**src/rtl/cache_read_resp.sv**
```systemverilog
// Read-side responder for the 2-way L1 data cache: returns hit words, or fetches the
// line on a miss (after an optional dirty-victim writeback) and hands it to the arrays.
module cache_read_resp (
   input  logic         clk,
   input  logic         rst,
   input  logic         mem_read,
   input  logic [31:0]  mem_address,
   input  logic         hit1,
   input  logic         hit2,
   input  logic [255:0] data1,
   input  logic [255:0] data2,
   input  logic         lru,
   input  logic         victim_dirty,
   input  logic         wb_done,
   input  logic [255:0] pmem_rdata,
   input  logic         pmem_resp,
   output logic [31:0]  mem_rdata,
   output logic         mem_resp,
   output logic         pmem_read,
   output logic [31:0]  pmem_address,
   output logic         wb_req,
   output logic         fill_we1,
   output logic         fill_we2,
   output logic [255:0] fill_data
);

   typedef enum logic [2:0] {IDLE, CHECK, WRITEBACK, MISS, FILL, RESP} state_t;

   state_t     state;
   logic [2:0] word_q;
   logic       lru_q;
   logic       unused_byte_bits;

   assign unused_byte_bits = ^mem_address[1:0];

   function automatic logic [31:0] pick(input logic [255:0] line, input logic [2:0] sel);
      pick = line[{sel, 5'b0} +: 32];
   endfunction

   // Strobes are registered alongside the state transition so each one
   // tracks exactly the state it belongs to.
   always_ff @(posedge clk) begin
      if (rst) begin
         state        <= IDLE;
         word_q       <= '0;
         lru_q        <= 1'b0;
         mem_rdata    <= '0;
         mem_resp     <= 1'b0;
         pmem_read    <= 1'b0;
         pmem_address <= '0;
         wb_req       <= 1'b0;
         fill_we1     <= 1'b0;
         fill_we2     <= 1'b0;
         fill_data    <= '0;
      end else begin
         mem_resp <= 1'b0;
         fill_we1 <= 1'b0;
         fill_we2 <= 1'b0;
         case (state)
            IDLE: begin
               if (mem_read) begin
                  word_q       <= mem_address[4:2];
                  pmem_address <= {mem_address[31:5], 5'b0};
                  state        <= CHECK;
               end
            end
            CHECK: begin
               if (hit1) begin
                  mem_rdata <= pick(data1, word_q);
                  mem_resp  <= 1'b1;
                  state     <= RESP;
               end else if (hit2) begin
                  mem_rdata <= pick(data2, word_q);
                  mem_resp  <= 1'b1;
                  state     <= RESP;
               end else begin
                  lru_q <= lru;
                  if (victim_dirty) begin
                     wb_req <= 1'b1;
                     state  <= WRITEBACK;
                  end else begin
                     pmem_read <= 1'b1;
                     state     <= MISS;
                  end
               end
            end
            WRITEBACK: begin
               if (wb_done) begin
                  wb_req    <= 1'b0;
                  pmem_read <= 1'b1;
                  state     <= MISS;
               end
            end
            MISS: begin
               if (pmem_resp) begin
                  fill_data <= pmem_rdata;
                  mem_rdata <= pick(pmem_rdata, word_q);
                  pmem_read <= 1'b0;
                  fill_we1  <= ~lru_q;
                  fill_we2  <= lru_q;
                  state     <= FILL;
               end
            end
            FILL: begin
               mem_resp <= 1'b1;
               state    <= RESP;
            end
            RESP: begin
               state <= IDLE;
            end
            default: begin
               state <= IDLE;
            end
         endcase
      end
   end

endmodule

```
**config.mk**
```make
export PLATFORM = asap7
export DESIGN_NAME = cache_read_resp
export DESIGN_NICKNAME = d
export VERILOG_FILES = /design/src/rtl/cache_read_resp.sv
export SDC_FILE = /design/constraint.sdc
export NUM_CORES = 1
export LEC_CHECK = 0
export BUFFER_PORTS_ARGS = -buffer_cell BUFx2_ASAP7_75t_R
export CAP_MARGIN = 20
export CORE_AREA = 1 1 37.7 37.9
export CORNER = TC
export DETAILED_ROUTE_END_ITERATION = 10
export DIE_AREA = 0 0 38.7 38.9
export GPL_ROUTABILITY_DRIVEN = 0
export PLACE_DENSITY = 0.57
export SKIP_CTS_REPAIR_TIMING = 1
export SYNTH_ARGS = -nofsm -noshare
export SYNTH_HDL_FRONTEND = slang
export SYNTH_SLANG_ARGS = --single-unit
```
**constraint.sdc**
```tcl
# times in ps, capacitances in fF
create_clock -name clk -period 310 [get_ports clk]
set_input_delay 31 -clock clk [delete_from_list [all_inputs] [get_ports clk]]
set_output_delay 31 -clock clk [all_outputs]
set_load 5 [all_outputs]
```
==> impl_metrics.yaml, run 1 <==
routing:
  wl_m2_um: 6200
  drtIter0Drc: 849
  dr.pass1.iters: 4
  vias_per_cell: 7.62
  route.m4.wl_um: 2950
  num_vias: 37705
  antenna_left: 0
  dr_wl_m3_um: 8110
  drc: 0
  wire_per_inst_um: 3.76
  wl_um: 18600
worst_setup_path:
  critPathKind: "register to register"
  reg2reg_slack_ps: -28
  required_ps: 399
  r2r-start: "word_q[1]"
  path_cells: "BUFx3 > BUFx10 > OA211x2 > AOI211x1 > OAI22x1 > AO32x1"
  critPathLaunchType: "register"
  reg2reg_depth: 6
  slowest_delay_ps: 84
  rr_endpoint: "mem_rdata[11]"
  critPathMaxFanout: 49
  arrival_ps: 427
  cp_slowest_cell: "DFFHQNx3"
  worstSetupEndpointType: "register"
timing:
  setup_viol: 32
  setup_ws_ps: -28.4
  fin_crit_sh_pct: 109
  tightest_slew_ps: 161
  hold_violations: 0
  fmax_ghz: 2.96
  clock_skew_ps: 8.04
  fin_crit_ps: 338
  maxSlewViolCount: 0
  fin_worst_hold_slack_ps: 1.05
  slew-limit-headroom_pct: 49.8
  rsz0062_at_grt: "yes"
global_routing:
  grt_max_degree: 70
  grt-ovfl-total: 0
  grt_pass1_wl_um: 22700
  first_global_vias: 29064
  grt_usage_pct: 13.2
die:
  die_w_um: 38.7
  std_cell_rows: 136
  start_util_pct: 24.4
  die_area_sq_um: 1510
  core_region_area_sq_um: 1350
  die_y_um: 38.9
  io_pins: 1134
logic_synthesis:
  ys_top_cells_by_area: "DFFHQNx1 (29%), OA211x2 (15%), AO21x1 (9.9%)"
  syn_inst: 2762
  synthArstFlopShare_pct: 0
  synth_top_cell_area_share_pct: 29.1
  synth-seq-area-share_pct: 29.1
  yosys.cell_count.top_type: "OA211x2"
  ys_types: 27
  synth_top_area_cell: "DFFHQNx1"
  synth_area_sq_um: 328
  ys_seq_elements: 327
  synthFlopType: "DFFHQNx1"
  syn_area_per_cell_sq_um: 0.119
  synth_common_cells: "OA211x2 (435), INVx1 (396), AO21x1 (371)"
  yosysWarnings: 1
clocking:
  cts-root-buf: "BUFx8"
  cts_inserted_buffers: 22
  clock_latency_ps: 98
  cts.sinks: 327
  cts_tree: "done"
  clockBufferDepth: 3
  clk_pin_slew_ps: 18
  htree_levels: 1
place:
  post-place-ws_ps: -38.1
  placedCellCount: 4063
  place_hpwl_um: 14500
  io_buffers: 1126
status:
  status: "finished, violations left"
  violations: "setup timing"
min_path:
  holdPathStages: 4
  hp-class: "input pin to register"
  hold_end: "fill_data[89]"
  hold_start: "pmem_rdata[89]"
pwr:
  p_leak_nw: 494
  power_mw: 4.78
  power_density_nw_per_um2: 9760
  peakVddDrop_mv: 4.70
finish:
  layout.nets: 5407
  n_antenna_cell: 0
  layout-area-overhead-vs-synth_pct: 49.3
  layout.area.seq_sq_um: 95.4
  instances_no_fill: 4951
  drive_gt1_share_pct: 64.3
  multi_input_area_sq_um: 191
  num-fill-cells: 6594
run:
  maxCapViolations: 0
-- registers in the layout (all words and copies together), names as in the netlist --
| signal | cells |
|---|---|
| pmem_read | 1 |
| mem_rdata | 32 |
| fill_we1 | 1 |
| lru_q | 1 |
| word_q | 3 |
| pmem_address | 27 |
| state | 3 |
| fill_we2 | 1 |
| fill_data | 256 |
| mem_resp | 1 |
| wb_req | 1 |
-- critical path: cells and delay by family, from the launching register on --
family | cells | cell delay [ps]
AO/OA/AOI/OAI | 4 | 149
flip-flops | 1 | 84
buffers and inverters | 2 | 67
-- report_power, final --
part	switching (mW)	leakage (nW)	total (mW)	internal, mW
combinational	1.15	407	2.17	1.02
clock	0.515	14.3	1.12	0.607
sequential	0.0898	72.4	1.49	1.40
total	1.76	494	4.78	3.02
-- cells in the final DEF, fill, tap and decap left out, drive strengths merged --
| cell | count |
|---|---|
| OR4 | 3 |
| OA211 | 435 |
| OAI21 | 161 |
| CKINVDC | 4 |
| OR5 | 1 |
| OR3 | 3 |
| AOI211 | 115 |
| AO211 | 32 |
| AND2 | 85 |
| OR2 | 242 |
| AND3 | 8 |
| OA21 | 19 |
| OAI22 | 32 |
| AO221 | 65 |
| NOR2 | 2 |
| DFFHQN | 327 |
| INV | 401 |
| AO32 | 32 |
| TIELO | 5 |
| BUF | 2136 |
| AO21 | 371 |
| NAND2 | 131 |
-- area by class of cell --
type | count | share of cell area (%)
Timing Repair inverter | 2 | 0.0893
Clock inverter | 4 | 0.179
Sequential cell | 327 | 19.5
Multi-Input combinational cell | 1737 | 39.0
Clock buffer | 32 | 1.80
Tie cell | 5 | 0.0446
Timing Repair Buffer | 2104 | 33.7
Inverter | 399 | 3.67
Tap cell | 341 | 2.03
-- kinds of logic after synthesis --
family	Yosys count	synth area share, %
and+or+nand+nor	475	12.7
buffers and inverters	697	12.7
DFF	327	29.1
AOI/OAI and AO/OA	1262	45.5
other	1	0.0133
-- metrics by stage --
step / TNS, ps / cell area, sq um / utilization (%)
6_report: -615 / 490 / 36.4
5_1_grt: -974 / 490 / 36.4
2_1_floorplan: 0 / 328 / -
3_3_place_gp: -581 / 412 / 30.6
3_5_place_dp: -660 / 412 / 30.6
4_1_cts: -750 / 422 / 31.3
-- routing by layer --
| layer | GRT usage, % | share of wire [%] | up-vias |
|---|---|---|---|
| M6 | 0 | 0.027 | 0 |
| M2 | 28.1 | 33 | 19943 |
| M5 | 6.10 | 7.2 | 6 |
| M7 | 0 | 0 | - |
| M4 | 7.63 | 16 | 782 |
| M1 | - | - | 13355 |
| M3 | 23.6 | 44 | 3619 |
-- how the worst max path moves through the flow --
| stage | startpoint | endpoint | slack (ps) | cells after the start |
|---|---|---|---|---|
| final | word_q[1] | mem_rdata[11] | -28 | 6 |
| after global routing | word_q[0] | mem_rdata[16] | -39 | 8 |
| after CTS | word_q[0] | mem_rdata[21] | -38 | 7 |
| after detailed placement | word_q[0] | mem_rdata[21] | -38 | 7 |
| after global placement | word_q[0] | mem_rdata[21] | -36 | 7 |
| after floorplan | state[2] | mem_rdata[17] | 39 | 7 |
Note: power is estimated with default switching activity, not from simulation.
==> inputs of run 2 (changes only) <==
==> constraint.sdc (replaced) <==
# times in ps, capacitances in fF
create_clock -name clk -period 370 [get_ports clk]
set_input_delay 37 -clock clk [delete_from_list [all_inputs] [get_ports clk]]
set_output_delay 37 -clock clk [all_outputs]
set_load 5 [all_outputs]
==> run 2 against run 1 <==
Effect of this change:
- the run ends with slew limit unresolved
- cell count is 4.0% lower
- sequential power is 17% lower
- fmax is 8.3% lower
- power is 21% lower
- core utilization is 1.7 points lower
- clock power is 22% lower
- die area stayed put
- register-to-register slack better by 30 ps
- count of clock-buffer cells in the layout is 1 higher
- sequential share of layout area is 0.98 points higher
- routed wire length is 5.1% lower
- clock skew is 0.12 ps higher
- critical endpoint is now mem_rdata[27]
==> impl_metrics.yaml, run 2 (synthesized netlist as in run 1, its figures left out) <==
worst_setup_path:
  critPathLaunchType: "register"
  critPathKind: "register to register"
  critPathMaxFanout: 79
  worstSetupEndpointType: "register"
  reg2reg_slack_ps: 1
  required_ps: 451
  arrival_ps: 450
finish:
  final_common_cell: "BUFx2"
  multi_input_area_sq_um: 191
  layout.nets: 5208
  stdcell_area_sq_um: 466
  largest_reg_flops: 256
  drive_gt1_share_pct: 62.7
  mostFrequentLayoutCells: "BUFx2 (1,823), OA211x2 (435), INVx1 (393)"
  layout-area-overhead-vs-synth_pct: 42.1
  largest_register: "fill_data"
  num-fill-cells: 6755
  layout.area.seq_sq_um: 95.4
  n_antenna_cell: 0
  top_regs: "fill_data: 256 flops, mem_rdata: 32 flops, pmem_address: 27 flops"
pwr:
  intPower_mw: 2.37
  p_sw_mw: 1.42
  clkPwrFrac_pct: 23.1
  p_seq_share_pct: 32.5
  power_mw: 3.79
  power_density_nw_per_um2: 8130
  swShare_pct: 37.4
  p_leak_nw: 454
  peakVddDrop_mv: 3.29
  comb_power_share_pct: 44.4
global_routing:
  m3_usage_pct: 22.9
  grt_use_m2_pct: 27.0
  grt_pass1_wl_um: 22200
  grt_max_degree: 110
  m4_usage_pct: 7.84
  grt-ovfl-total: 0
  gr-max-usage-layer: "M2"
  first_global_vias: 28599
  grt_usage_pct: 12.8
routing:
  dr_wl_m3_um: 7580
  num_vias: 36211
  drtIter0Drc: 927
  wire_per_inst_um: 3.71
  antenna_left: 0
  wl_m2_um: 6090
  route.m4.wl_um: 2690
  wl_um: 17700
  drc: 0
  dr.pass1.iters: 4
  vias_per_cell: 7.62
die:
  die_area_sq_um: 1510
  io_pins: 1134
  die_y_um: 38.9
  core_region_area_sq_um: 1350
  die_w_um: 38.7
  start_util_pct: 24.4
  std_cell_rows: 136
timing:
  clock_skew_ps: 8.16
  fin_crit_sh_pct: 99.7
  slew-limit-headroom_pct: -4.56
  setup_viol: 0
  fin_crit_ps: 369
  maxSlewViolCount: 38
  fmax_ghz: 2.71
  setup_ws_ps: 1.14
  hold_violations: 0
  fin_tns_setup_ps: 0
  rsz0062_at_grt: "yes"
  tightest_slew_ps: 335
place:
  place_hpwl_um: 14000
  postPlaceCellArea_sq_um: 407
  io_buffers: 1126
  post-place-ws_ps: 17.0
clocking:
  clock_latency_ps: 96
  htree_levels: 1
  clk_pin_slew_ps: 20
  cts-root-buf: "BUFx8"
  cts_inserted_buffers: 21
  cts.sinks: 327
  cts_tree: "done"
  clockBufferDepth: 3
run:
  maxCapViolations: 0
status:
  status: "finished, violations left"
  violations: "slew limit"
min_path:
  hp-class: "input pin to register"
-- run 2: changes by cell type in the layout (fill, tap and decap cells not counted), moves of 7 or more --
cell and delta:
BUFx2 -130, BUFx12f -21, BUFx6f -16, BUFx3 -10, BUFx16f -7
-- run 2: final timing paths --
path	depth (start not counted)	endpoint	startpoint
setup / recovery	7	mem_rdata[27]	word_q[0]
hold reg to reg	2	fill_we2	lru_q
setup reg to reg	7	mem_rdata[27]	word_q[0]
hold / removal	4	fill_data[73]	pmem_rdata[73]
-- run 2: metal layers --
metal | part of all wire [%] | up-vias
M2 | 35 | 19257
M1 | - | 12960
M3 | 43 | 3244
M5 | 7.1 | 18
M7 | 0 | -
M4 | 15 | 730
M6 | 0.24 | 2
-- run 2: stage by stage --
step           instances  utilization, %  hold slack [ps]
6_report            4755            34.6             5.31
5_1_grt             4755            34.6           -0.438
4_1_cts             4061            30.9            -44.3
3_5_place_dp        4023            30.2             64.3
3_3_place_gp        4023            30.2             62.3
2_1_floorplan       2766               -             56.4
-- run 2: layout make-up --
type / count / share of cell area [%]
clock inverter: 5 / 0.216
tie: 5 / 0.0469
sequential: 327 / 20.5
clock buffer: 33 / 1.71
multi-input combinational: 1737 / 40.9
timing repair buffer: 1908 / 30.7
tap: 341 / 2.13
inverter: 399 / 3.80
-- run 2: worst max-delay path, stage by stage, from the launching register on --
cell and delay (ps):
DFFHQNx3 71, BUFx6f 28, BUFx10 44, BUFx4f 50, OA211x2 35, OA21x2 26, OAI22x1 18, AO32x1 30
-- run 2: power groups by stage --
stage | registers, mW | clock network, mW | logic (mW)
global placement | 1.27 | 0 | 1.55
CTS | 1.23 | 0.882 | 1.56
global route | 1.24 | 0.913 | 1.75
finish | 1.23 | 0.875 | 1.68
detailed placement | 1.27 | 0 | 1.56
floorplan | 1.26 | 0 | 1.09
